===== config.mk =====
export PLATFORM = ihp-sg13g2
export DESIGN_NAME = hazard_ctrl
export DESIGN_NICKNAME = d
export VERILOG_FILES = /design/src/rtl/hazard_ctrl.sv
export SDC_FILE = /design/constraint.sdc
export NUM_CORES = 1
export LEC_CHECK = 0
export ABC_AREA = 0
export BUFFER_PORTS_ARGS = -buffer_cell sg13g2_buf_2
export CAP_MARGIN = 5
export CORE_AREA = 22 22 85 88
export CTS_CLUSTER_DIAMETER = 80
export DETAILED_ROUTE_END_ITERATION = 10
export DIE_AREA = 0 0 107 110
export PLACE_DENSITY = 0.43
export REMOVE_ABC_BUFFERS = 1
export SETUP_SLACK_MARGIN = 0.1
export SLEW_MARGIN = 20
export SYNTH_ARGS = -nofsm -noshare
export SYNTH_HDL_FRONTEND = slang
export SYNTH_SLANG_ARGS = --single-unit

===== constraint.sdc =====
create_clock -name clk -period 0.8 [get_ports clk]
set_input_delay 0.12 -clock clk [delete_from_list [all_inputs] [get_ports clk]]
set_output_delay 0.12 -clock clk [all_outputs]
set_load 0.02 [all_outputs]

===== src/rtl/hazard_ctrl.sv =====
// Pipeline hazard controller: load-use stall, branch flush, multi-cycle MDU wait.
// Optional macro HAZARD_STAT_EN adds a free-running stall_cnt statistics output.
module hazard_ctrl #(
    parameter int         MDU_CYCLES = 4,
    parameter logic [1:0] LOAD_SRC   = 2'b01
) (
    input  logic       clk,
    input  logic       rst,
    input  logic [4:0] id_rs_addr,
    input  logic       id_rs_used,
    input  logic [4:0] id_rt_addr,
    input  logic       id_rt_used,
    input  logic [4:0] exe_wr_addr,
    input  logic [1:0] exe_wdata_src,
    input  logic       branch_taken,
    input  logic       mdu_start,
    output logic       pc_hold,
    output logic       if_id_hold,
    output logic       if_id_flush,
    output logic       id_exe_pause,
    output logic       mdu_busy
`ifdef HAZARD_STAT_EN
    ,
    output logic [31:0] stall_cnt
`endif
);

    localparam logic [0:0] RUN      = 1'b0;
    localparam logic [0:0] MDU_WAIT = 1'b1;

    // Wait length excludes the mdu_start cycle itself, and the cnt==0 cycle is the last one.
    localparam logic [4:0] CNT_INIT = 5'(MDU_CYCLES - 2);

    logic [0:0] state, state_nxt;
    logic [4:0] cnt, cnt_nxt;
    logic       load_use;

    assign load_use = (exe_wdata_src == LOAD_SRC) && (exe_wr_addr != 5'd0) &&
                      ((id_rs_used && id_rs_addr == exe_wr_addr) ||
                       (id_rt_used && id_rt_addr == exe_wr_addr));

    always_comb begin
        state_nxt    = state;
        cnt_nxt      = cnt;
        pc_hold      = 1'b0;
        if_id_hold   = 1'b0;
        if_id_flush  = 1'b0;
        id_exe_pause = 1'b0;
        mdu_busy     = 1'b0;
        // Outputs follow inputs combinationally, so they are masked while reset is held.
        if (rst) begin
            if (state == RUN) begin
                if (branch_taken) begin
                    if_id_flush  = 1'b1;
                    id_exe_pause = 1'b1;
                end else begin
                    if (load_use) begin
                        pc_hold      = 1'b1;
                        if_id_hold   = 1'b1;
                        id_exe_pause = 1'b1;
                    end
                    if (mdu_start) begin
                        state_nxt = MDU_WAIT;
                        cnt_nxt   = CNT_INIT;
                    end
                end
            end else begin
                pc_hold      = 1'b1;
                if_id_hold   = 1'b1;
                id_exe_pause = 1'b1;
                mdu_busy     = 1'b1;
                if (cnt == 5'd0) state_nxt = RUN;
                else             cnt_nxt   = cnt - 5'd1;
            end
        end
    end

    always_ff @(posedge clk or negedge rst) begin
        if (!rst) begin
            state <= RUN;
            cnt   <= 5'd0;
        end else begin
            state <= state_nxt;
            cnt   <= cnt_nxt;
        end
    end

`ifdef HAZARD_STAT_EN
    always_ff @(posedge clk or negedge rst) begin
        if (!rst)         stall_cnt <= 32'd0;
        else if (pc_hold) stall_cnt <= stall_cnt + 32'd1;
    end
`endif

endmodule


===== ihp-sg13g2_excerpts/config.mk =====
# Some lines of ihp-sg13g2/config.mk
# The design's config.mk overrides what is set with ?=.
export DONT_USE_CELLS += \
sg13g2_lgcp_1 \
sg13g2_sighold \
sg13g2_slgcp_1 \
sg13g2_dfrbp_2
export IO_PLACER_V ?= Metal2
export IO_PLACER_H ?= Metal3
export MIN_ROUTING_LAYER    ?= Metal2
export MAX_ROUTING_LAYER    ?= Metal5

===== ihp-sg13g2_excerpts/tech.lef =====
# Some lines of ihp-sg13g2/lef/sg13g2_tech.lef
LAYER Metal2
  TYPE ROUTING ;
  DIRECTION VERTICAL ;
  PITCH 0.48 ;
  WIDTH 0.20 ;
END Metal2
LAYER Metal3
  TYPE ROUTING ;
  DIRECTION HORIZONTAL ;
  PITCH 0.42 ;
  WIDTH 0.20 ;
END Metal3
LAYER Metal4
  TYPE ROUTING ;
  DIRECTION VERTICAL ;
  PITCH 0.48 ;
  WIDTH 0.20 ;
END Metal4
LAYER Metal5
  TYPE ROUTING ;
  DIRECTION HORIZONTAL ;
  PITCH 0.42 ;
  WIDTH 0.20 ;
END Metal5
# Some lines of ihp-sg13g2/lef/sg13g2_stdcell.lef
SITE CoreSite
  CLASS CORE ;
  SIZE 0.48 BY 3.78 ;
END CoreSite

===== ihp-sg13g2_excerpts/setRC.tcl =====
# Some lines of ihp-sg13g2/setRC.tcl
# kohm/um and pF/um, for estimates until the routed wires are extracted.
set_layer_rc -layer Metal2 -resistance 2.53519E-03 -capacitance 1.69121E-04
set_layer_rc -layer Metal3 -resistance 1.54329E-03 -capacitance 1.82832E-04
set_layer_rc -layer Metal4 -resistance 6.31424E-04 -capacitance 1.66454E-04
set_layer_rc -layer Metal5 -resistance 6.84051E-04 -capacitance 8.57431E-05
set_wire_rc -signal -resistance 2.07259E-03 -capacitance 1.73072E-04
set_wire_rc -clock -resistance 2.48603E-03 -capacitance 1.44812E-04

===== ihp-sg13g2_excerpts/cells.lib =====
/* Excerpt of the cell library that the flow read, with its values unchanged. It holds, for a
   selection of cell families, the type with the most total area after synthesis of the first run.
   Some cells of the worst setup path after synthesis of the first run are included. Some of that
   path's arcs have their delay table, in full. Of an arc's conditions, only those that set its
   delay on the path are kept. Other cells, attributes and tables are omitted. */
/* ihp-sg13g2/lib/sg13g2_stdcell_typ_1p20V_25C.lib */
library (sg13g2_stdcell_typ_1p20V_25C) {
  delay_model : table_lookup;
  capacitive_load_unit (1,pf);
  leakage_power_unit : "1pW";
  time_unit : "1ns";
  voltage_unit : "1V";
  nom_temperature : 25;
  nom_voltage : 1.2;
  operating_conditions (sg13g2_stdcell_typ_1p20V_25C) {
    process : 1;
    temperature : 25;
    voltage : 1.2;
  }
  lu_table_template (TIMING_DELAY_7x7ds1) {
    variable_1 : input_net_transition;
    variable_2 : total_output_net_capacitance;
  }
  cell (sg13g2_buf_1) {
    area : 7.2576;
    pin (X) {
      direction : "output";
      function : "A";
      timing () {
        related_pin : "A";
        timing_sense : positive_unate;
        timing_type : combinational;
        cell_rise (TIMING_DELAY_7x7ds1) {
          index_1 ("0.0186, 0.0966, 0.174, 0.3294, 0.6408, 1.263, 2.5074");
          index_2 ("0.001, 0.0234, 0.039, 0.0648, 0.108, 0.18, 0.3");
          values ( \
            "0.0497009, 0.115315, 0.158891, 0.230819, 0.350969, 0.551218, 0.884669", \
            "0.0829743, 0.149228, 0.192875, 0.26469, 0.385024, 0.585176, 0.91895", \
            "0.103788, 0.170779, 0.214343, 0.286279, 0.406452, 0.606907, 0.940268", \
            "0.132908, 0.202704, 0.246186, 0.317797, 0.437829, 0.63809, 0.971759", \
            "0.172056, 0.249008, 0.292117, 0.363637, 0.483223, 0.683356, 1.01661", \
            "0.224761, 0.315172, 0.358203, 0.429152, 0.5489, 0.747993, 1.08054", \
            "0.295565, 0.406667, 0.45348, 0.525325, 0.64542, 0.845755, 1.1786" \
          );
        }
      }
    }
    pin (A) {
      direction : "input";
      capacitance : 0.00226339;
      rise_capacitance : 0.00229273;
      fall_capacitance : 0.00223405;
    }
  }
  cell (sg13g2_dfrbpq_1) {
    area : 48.9888;
    cell_leakage_power : 510.516;
    pin (Q) {
      direction : "output";
      function : "IQ";
    }
    pin (CLK) {
      direction : "input";
      capacitance : 0.00276968;
      rise_capacitance : 0.00296935;
      fall_capacitance : 0.00253673;
    }
    pin (D) {
      direction : "input";
      capacitance : 0.00141962;
      rise_capacitance : 0.00140953;
      fall_capacitance : 0.00142972;
    }
    pin (RESET_B) {
      direction : "input";
      capacitance : 0.00508666;
      rise_capacitance : 0.00509659;
      fall_capacitance : 0.00507838;
    }
    ff (IQ,IQN) {
      clear : "RESET_B'";
      clocked_on : "CLK";
      next_state : "D";
    }
  }
  cell (sg13g2_nand2_1) {
    area : 7.2576;
    cell_leakage_power : 81.2456;
    pin (Y) {
      direction : "output";
      function : "!(A*B)";
    }
    pin (A) {
      direction : "input";
      capacitance : 0.00288593;
      rise_capacitance : 0.00292764;
      fall_capacitance : 0.00284422;
    }
    pin (B) {
      direction : "input";
      capacitance : 0.00297812;
      rise_capacitance : 0.00309603;
      fall_capacitance : 0.0028602;
    }
  }
  cell (sg13g2_nor4_2) {
    area : 21.7728;
    cell_leakage_power : 199.535;
    pin (Y) {
      direction : "output";
      function : "!(A+B+C+D)";
    }
    pin (A) {
      direction : "input";
      capacitance : 0.00575888;
      rise_capacitance : 0.00569235;
      fall_capacitance : 0.0058254;
    }
    pin (B) {
      direction : "input";
      capacitance : 0.00571716;
      rise_capacitance : 0.00569981;
      fall_capacitance : 0.0057345;
    }
    pin (C) {
      direction : "input";
      capacitance : 0.00567206;
      rise_capacitance : 0.00570015;
      fall_capacitance : 0.00564397;
    }
    pin (D) {
      direction : "input";
      capacitance : 0.00553397;
      rise_capacitance : 0.00571868;
      fall_capacitance : 0.00534926;
    }
  }
  cell (sg13g2_o21ai_1) {
    area : 9.072;
    cell_leakage_power : 126.64;
    pin (Y) {
      direction : "output";
      function : "!((A1+A2)*B1)";
      timing () {
        related_pin : "A1";
        timing_sense : negative_unate;
        timing_type : combinational;
        cell_rise (TIMING_DELAY_7x7ds1) {
          index_1 ("0.0186, 0.0966, 0.174, 0.3294, 0.6408, 1.263, 2.5074");
          index_2 ("0.001, 0.0234, 0.039, 0.0648, 0.108, 0.18, 0.3");
          values ( \
            "0.0668415, 0.223627, 0.330984, 0.508018, 0.804765, 1.29807, 2.12143", \
            "0.0953483, 0.256032, 0.363672, 0.540956, 0.837477, 1.33134, 2.15476", \
            "0.113884, 0.283765, 0.391799, 0.569293, 0.86581, 1.36012, 2.18272", \
            "0.14018, 0.334521, 0.447091, 0.626565, 0.923634, 1.41808, 2.24234", \
            "0.177062, 0.419033, 0.545726, 0.737104, 1.04045, 1.5361, 2.35958", \
            "0.230108, 0.545586, 0.69841, 0.92049, 1.25197, 1.76604, 2.59242", \
            "0.311662, 0.729801, 0.929623, 1.20332, 1.59581, 2.17108, 3.04503" \
          );
        }
      }
    }
    pin (A1) {
      direction : "input";
      capacitance : 0.00337155;
      rise_capacitance : 0.00346418;
      fall_capacitance : 0.00327892;
    }
    pin (A2) {
      direction : "input";
      capacitance : 0.0033406;
      rise_capacitance : 0.00352754;
      fall_capacitance : 0.00315366;
    }
    pin (B1) {
      direction : "input";
      capacitance : 0.00320963;
      rise_capacitance : 0.00329962;
      fall_capacitance : 0.00311964;
    }
  }
  cell (sg13g2_xor2_1) {
    area : 14.5152;
    cell_leakage_power : 184.817;
    pin (X) {
      direction : "output";
      function : "(A^B)";
      timing () {
        related_pin : "A";
        timing_sense : positive_unate;
        timing_type : combinational;
        when : "!B";
        cell_fall (TIMING_DELAY_7x7ds1) {
          index_1 ("0.0186, 0.0966, 0.174, 0.3294, 0.6408, 1.263, 2.5074");
          index_2 ("0.001, 0.0234, 0.039, 0.0648, 0.108, 0.18, 0.3");
          values ( \
            "0.0876569, 0.14919, 0.184604, 0.242274, 0.338195, 0.498148, 0.764441", \
            "0.116582, 0.179129, 0.214719, 0.272396, 0.368409, 0.528318, 0.794548", \
            "0.136023, 0.200303, 0.236138, 0.293985, 0.390034, 0.549977, 0.81617", \
            "0.163493, 0.231387, 0.267732, 0.325972, 0.422253, 0.582286, 0.848592", \
            "0.200369, 0.275194, 0.312101, 0.370525, 0.467085, 0.627113, 0.893646", \
            "0.24492, 0.331652, 0.371307, 0.431074, 0.527331, 0.686868, 0.953072", \
            "0.297372, 0.403567, 0.447461, 0.510673, 0.610219, 0.771022, 1.03849" \
          );
        }
      }
    }
    pin (A) {
      direction : "input";
      capacitance : 0.00574527;
      rise_capacitance : 0.00581365;
      fall_capacitance : 0.00567688;
    }
    pin (B) {
      direction : "input";
      capacitance : 0.00513561;
      rise_capacitance : 0.00521677;
      fall_capacitance : 0.00505445;
    }
  }
}

Word level (Yosys, flattened, before mapping). Cells that the tools add are included.

Add/sub/neg operators: 1. Eq/ne operators: 5. Multiplexer cells: 20. Reduce and logical (&&, ||, !) cells: 9.

Operators with widths (number): $mux W5 (4); $mux W1 (16); $eq A5 B5 Y1 (2); $logic_not A5 Y1 (1); $reduce_bool A5 Y1 (1); $sub A5 B1 Y5 const B (1); $logic_and A1 B1 Y1 (4); $reduce_and A4 Y1 (1); $eq A2 B1 Y1 const B (1); $ne A2 B1 Y1 const B (1); $ne A2 B2 Y1 const B (1); $reduce_bool A2 Y1 (1); $logic_or A1 B1 Y1 (1).

Register bits after elaboration: 6. Input bits: 23. Output and inout bits: 5.

Depth between registers and ports, before layout. Gate-level depths: netlist of the first run.

Depth after elaboration: 8. Depth in mapped cells: 5. Mapped depth without buffers: 4.

Least setup slack after synthesis of the first run. No wires, ideal clock.

Path type: in2out. From: in exe_wr_addr[0]. To: out pc_hold. Arrival time: 0.864 ns. Path slack: -0.184 ns. Stages: 5. Path buffers: 1. Path through: xor2_1 > nor4_2 > a22oi_1 > o21ai_1 > buf_1.

Longest elaborated chain between the ends: 8. Elaborated cells on any way between the ends: 12. Classes of those cells: 2 x eq/ne; 4 x mux; 6 x reduce/logical.

RTL lines: from (decl) (RTL line 13) `input logic [4:0] exe_wr_addr,`; $eq A5 B5 Y1 (on tied branches) (RTL line 39, 40); $logic_and A1 B1 Y1 (on tied branches) (RTL line 39, 40); $logic_or A1 B1 Y1 (RTL line 39) `((id_rs_used && id_rs_addr == exe_wr_addr) ||`; $logic_and A1 B1 Y1 (*) (RTL line 38) `assign load_use = (exe_wdata_src == LOAD_SRC) && (exe_wr_addr != 5'd0) &&`; $mux W1 (*) (4 in series); to (decl) (RTL line 17) `output logic pc_hold,`.

Mark *: on every way between the ends. The rest lies on a longest branch, timed or not.

Worst setup path after layout of the first run.
From: in exe_wr_addr[1]. To: out if_id_hold.

Longest elaborated chain between the ends: 8. Elaborated cells on any way between the ends: 12. Classes of those cells: 2 x eq/ne; 4 x mux; 6 x reduce/logical.

RTL lines: $eq A5 B5 Y1 (on tied branches) (RTL line 39, 40); $logic_and A1 B1 Y1 (on tied branches) (RTL line 39, 40); $logic_or A1 B1 Y1 (RTL line 39); $logic_and A1 B1 Y1 (*) (RTL line 38); $mux W1 (*) (RTL line 57) `if (load_use) begin`; $mux W1 (*) (RTL line 53) `if (branch_taken) begin`; $mux W1 (*) (RTL line 52) `if (state == RUN) begin`; $mux W1 (*) (RTL line 51) `if (rst) begin`; to (decl) (RTL line 18) `output logic if_id_hold,`.

Marks and branches as above.

Cells and area after synthesis of the first run, for the excerpt's cell types.
Instances and area: dfrbpq_1 (number 6, total area 293.9 µm²); xor2_1 (number 8, total area 116.1 µm²); o21ai_1 (number 10, total area 90.7 µm²); nor4_2 (number 3, total area 65.3 µm²); nand2_1 (number 6, total area 43.5 µm²); buf_1 (number 1, total area 7.3 µm²); other types (15) (number 30, total area 292.0 µm²); total (number 64, total area 908.9 µm²).

Slew, load and delay along the worst setup path after synthesis of the first run. No wires, ideal clock.

Path type: in2out. Arrival at the input port: 0.1200 ns.

Arc by arc: xor2_1 (timing arc A to X, transitions fall to fall, input slew 0.0000 ns, fanout 1, load 0.0058 pF, cell delay 0.0940 ns); nor4_2 (timing arc A to Y, transitions fall to rise, input slew 0.0523 ns, fanout 1, load 0.0031 pF, cell delay 0.1347 ns); a22oi_1 (timing arc A1 to Y, transitions rise to fall, input slew 0.0913 ns, fanout 2, load 0.0066 pF, cell delay 0.1000 ns); o21ai_1 (timing arc A1 to Y, transitions fall to rise, input slew 0.0745 ns, fanout 2, load 0.0223 pF, cell delay 0.2390 ns); buf_1 (timing arc A to X, transitions rise to rise, input slew 0.2520 ns, fanout 1, load 0.0200 pF, cell delay 0.1764 ns).

Arrival time: 0.8640 ns. Required time: 0.6800 ns. Path slack: -0.1840 ns.

==> run metrics, run 1 <==
status finished with violations; failing checks negative setup slack; initial core utilization 22.5%; post-synthesis instance total 64; Data arrival, critical path 0.81 ns; final max-slew violation count 0; worst skew pair latency 0.14 ns; Routed WL 2710 um; CP Cell Sequence buf_8, xor2_1, nor4_2, a22oi_1, o21ai_1, buf_2; reg2reg end cnt[3]; Synth area leader dfrbpq_1; core area 4040 um^2; critical path startpoint exe_wr_addr[1]; Avg Inst Size Synth 14.2 um^2; DR vias 569; Fillers 264; Req. time, crit path 0.68 ns; width of the die 107 um; Antenna Cells 0; CTS sink cnt 6; part of the power in the clock network 9.6%; unrepaired setup endpoints after global routing yes; sw power 0.443 mW; Crit Path Max Fanout 3; Crit. End Element output port; hold_buf cts 0; Metal4 wire length 24 um; # port buffers 27; clock-pin slew of the registers on the worst-case setup and hold paths 0.04 ns; Power Total 1.49 mW; die area 11800 um^2; hold_ws 0.230 ns; first-pass GRT wire length 4000 um; Final Instance Area 1560 um^2; post-DP HPWL 2080 um; most frequent cells in the layout 23 x buf_2, 13 x buf_1, 10 x o21ai_1, 8 x xor2_1, 8 x buf_8; area grow syn2layout 71.3%; share of post-route cells with drive strength above 1 45.0%; DR vias/cell 5.22; FP Rows 17; FF+latch count, synth 6; Worst R2R Start cnt[2]; yosys warns 1; die height 110 um; setup TNS -0.354 ns; register area share after synthesis 32.3%; critical path class input port to output port; n_taps 0; placed cells 101; Metal3 wire length 1240 um; count of cell types in the netlist 21; Reg2Reg Setup Slack -0.01 ns; largest net degree at the start of global routing 9; min-delay worst type input port to asynchronous set/reset pin; Post-route DRC 0; 1st-pass router iterations 4; final hold viol count 0; PD cells 955 nW/um^2; Max Root-Sink Buffers 2; Flop pwr share 45.8%; Worst VDD drop 0.00374 V; top cell type's share of synthesized area 32.3%; Final GP Congestion 0.580; final worst slack -0.134 ns; Int Power 1.04 mW; Worst-Margin Slew 0.190 ns; Leak 168 nW; Fmax 1070 MHz; max-fanout violation count 0; All-Layer GR Usage 3.27%; CTS tree done; critical path's slowest cell nor4_2; Congestion Overflow GR 0; TritonCTS Buffers 3; drt wl/cell 24.8 um; clock skew 0.00121 ns; CP max stage delay 0.16 ns; Metal2 wire length 1440 um; Non-Filler Instances 109; FF-to-FF path depth 4; Final min period 0.934 ns; part of the cycle the worst path needs 117%; area of the mapped netlist 909 um^2; DR iter-0 viols 23; H-tree depth 1; Net Sw Frac 29.8%; max cap viols 0; Slew HR 92.4%; Startpoint Class input port; Layout Nets 134; post-route ant nets 0; IO Pins 28; initial antenna violation count 0; Root Driver buf_2; number of global-route vias before repair 622; Gate power share 44.6%; top post-synthesis cells by area dfrbpq_1 32%, xor2_1 13%, o21ai_1 10%; Post-DP Area 1210 um^2; final setup vio count 4; most common cell after layout, fill and taps aside buf_2
[critical path, delay by kind of cell]
kind                   cells  cell delay [ns]
AO/OA/AOI/OAI              2             0.24
XOR/XNOR                   1             0.10
buffers and inverters      2             0.20
AND/OR/NAND/NOR            1             0.16
[power groups by stage]
stage,sequential (mW),combinational (mW),clock [mW]
6_report,0.681,0.664,0.143
5_1_grt,0.695,0.721,0.155
4_1_cts,0.682,0.643,0.146
3_5_place_dp,0.671,0.454,0
3_3_place_gp,0.668,0.458,0
2_1_floorplan,0.668,0.266,0
[Yosys cell counts]
cell type / n
nor4_1: 1
a22oi_1: 2
buf_1: 1
nand4_1: 1
buf_8: 1
nor3_1: 1
nor2_1: 2
and3_1: 1
o21ai_1: 10
nor2b_1: 2
xor2_1: 8
nand2b_1: 3
xnor2_1: 2
inv_1: 6
nor4_2: 3
and2_1: 2
mux2_1: 1
a21oi_1: 3
dfrbpq_1: 6
nand2_1: 6
nand3_1: 2
[worst max-delay path by stage]
stage                             to  slack [ns]  depth (start not counted)
after floorplan           if_id_hold       -0.13                          4
after global placement    if_id_hold       -0.17                          6
after detailed placement  if_id_hold       -0.17                          6
after CTS                 if_id_hold       -0.13                          6
after global routing         pc_hold       -0.17                          6
final                     if_id_hold       -0.13                          6
[per-layer routing]
layer / vias to the layer above / track usage, % / part of all wire, %
Metal1: 316 / - / -
Metal2: 249 / 7.92 / 53
Metal3: 4 / 5.41 / 46
Metal4: 0 / 0 / 0.89
Metal5: - / 0 / 0
[state kept, by name (all words and copies together) (netlist names)]
register,flops
cnt,5
state,1
[metrics by stage]
step | setup slack [ns] | utilization (%)
final | -0.134 | 38.5
after global routing | -0.170 | 38.5
after CTS | -0.132 | 37.1
after detailed placement | -0.169 | 30.0
after global placement | -0.168 | 30.0
after floorplan | -0.130 | -
[layout make-up]
class / instances / area [um^2] / share of cell area (%)
timing repair buffer: 44 / 601 / 38.6
sequential: 6 / 299 / 19.2
multi-input combinational: 50 / 590 / 37.9
inverter: 6 / 39.9 / 2.56
clock buffer: 3 / 27.2 / 1.75
[what timing repair did]
item,in CTS,in global routing
setup buffers,4,1
setup endpoints to repair,11,11
endpoints found under the hold margin,0,0
gates resized for setup,25,3
pin swaps,19,5
[cell families (layout without fill, tap and decap cells)]
logic type | count (synthesis) | count (layout) | share of synthesized area, %
simple gates | 24 | 24 | 27.3
compound gates | 15 | 15 | 15.4
xor+xnor | 10 | 10 | 16.0
buf+inv | 8 | 53 | 6.99
flops | 6 | 6 | 32.3
mux | 1 | 1 | 2.00
Power figures use the tool's default switching activity.
==> run 2, diff against run 1 <==
--- a/config.mk
+++ b/config.mk
@@ -12,7 +12,7 @@
 export CTS_CLUSTER_DIAMETER = 80
 export DETAILED_ROUTE_END_ITERATION = 10
 export DIE_AREA = 0 0 107 110
-export PLACE_DENSITY = 0.43
+export PLACE_DENSITY = 0.42
 export REMOVE_ABC_BUFFERS = 1
 export SETUP_SLACK_MARGIN = 0.1
 export SLEW_MARGIN = 20
==> constraint.sdc (replaced) <==
create_clock -name clk -period 1.1 [get_ports clk]
set_input_delay 0.165 -clock clk [delete_from_list [all_inputs] [get_ports clk]]
set_output_delay 0.165 -clock clk [all_outputs]
set_load 0.02 [all_outputs]
==> run 2 against run 1 <==
Net effect: the flow now finishes without violations; global-route usage down 0.33 points; largest cell class is now multi-input gates; cell count down 14%; non-clock buffer count down 15; utilization down 8.1 points.
==> run metrics, run 2 (synthesized netlist as in run 1, its figures left out) <==
status completed; DR iter-0 viols 25; PD cells 728 nW/um^2; DR vias/cell 5.44; final max-slew violation count 0; CTS tree done; final worst slack 0.0569 ns; Req. time, crit path 0.94 ns; area grow syn2layout 35.3%; Congestion Overflow GR 0; largest net degree at the start of global routing 9; share of post-route cells with drive strength above 1 35.1%; initial antenna violation count 0; Post-Place Worst Slack 0.0175 ns; die height 110 um; Final Instance Area 1230 um^2; 1st-pass router iterations 3; Max Root-Sink Buffers 2; part of the cycle the worst path needs 94.8%; Root Driver buf_2; final setup vio count 0; post-route ant nets 0; Largest regs cnt (5), state (1); FP Rows 17; Post-DP Area 1140 um^2; IO Pins 28; Setup Buffers After CTS 0; Worst VDD drop 0.00265 V; unrepaired setup endpoints after global routing yes; # port buffers 27; clock-pin slew of the registers on the worst-case setup and hold paths 0.04 ns; Startpoint Class input port; post-DP HPWL 2030 um; clock skew 0.00296 ns; n_taps 0; H-tree depth 1; number of global-route vias before repair 594; Crit. End Element output port; width of the die 107 um; Routed WL 2350 um; final hold viol count 0; Worst-Margin Slew 0.174 ns; Layout Nets 119; Antenna Cells 0; Crit Path Max Fanout 3; critical path class input port to output port; most common cell after layout, fill and taps aside buf_2; Final min period 1.04 ns; first-pass GRT wire length 3600 um; Reg2Reg Setup Slack 0.28 ns; All-Layer GR Usage 2.94%; worst skew pair latency 0.14 ns; Final GP Congestion 0.597; setup TNS 0 ns; hold_ws 0.237 ns; Non-Filler Instances 94; Data arrival, critical path 0.88 ns; CTS sink cnt 6; core area 4040 um^2; Leak 180 nW; Slew HR 93.1%; max reg flops 5; final core occ 30.4%; Post-route DRC 0; TritonCTS Buffers 3; min-delay worst type input port to asynchronous set/reset pin; Fmax 959 MHz; die area 11800 um^2; max-fanout violation count 0; largest reg by FF count cnt; placed cells 91; initial core utilization 22.5%; max cap viols 0; Power Total 0.895 mW; drt wl/cell 25.0 um; DR vias 511; Fillers 287; most frequent cells in the layout 27 x buf_2, 10 x o21ai_1, 8 x xor2_1
run 2: area by class of cell:
class                   count  area, um^2  area share, %
clock buffers               3        27.2           2.21
inverters                   6        32.7           2.65
multi-input cells          50         552           44.8
flip-flops and latches      6         294           23.9
repair buffers             29         325           26.4
run 2: report_power, final:
part           internal, mW  switching [mW]
combinational         0.143           0.148
clock                0.0535          0.0491
sequential            0.433          0.0678
total                 0.630           0.265
run 2: final timing paths:
check / from / to / depth (start not counted)
min: rst / state / 1
min in group clk: rst / state / 3
max reg2reg: cnt[0] / cnt[3] / 4
max in group asynchronous: rst / cnt[0] / 2
max: exe_wr_addr[3] / if_id_hold / 6
min reg2reg: cnt[4] / cnt[4] / 2
run 2: worst max-delay path, cell delays in order:
cell,delay [ns]
buf_16,0.06
xor2_1,0.11
nor4_2,0.15
a22oi_1,0.11
o21ai_1,0.14
buf_2,0.14
run 2: metal layers:
metal	vias up	track usage, %	wire (um)
Metal5	-	0	0
Metal4	0	0	34
Metal3	7	5.57	1250
Metal2	221	6.21	1060
Metal1	283	-	-
run 2: timing repair:
item | CTS | global route
hold buffers | 0 | 0
pin swaps | 5 | 7
setup endpoints to repair | 3 | 3
hold endpoints to repair | 0 | 0
resized for setup | 3 | 1
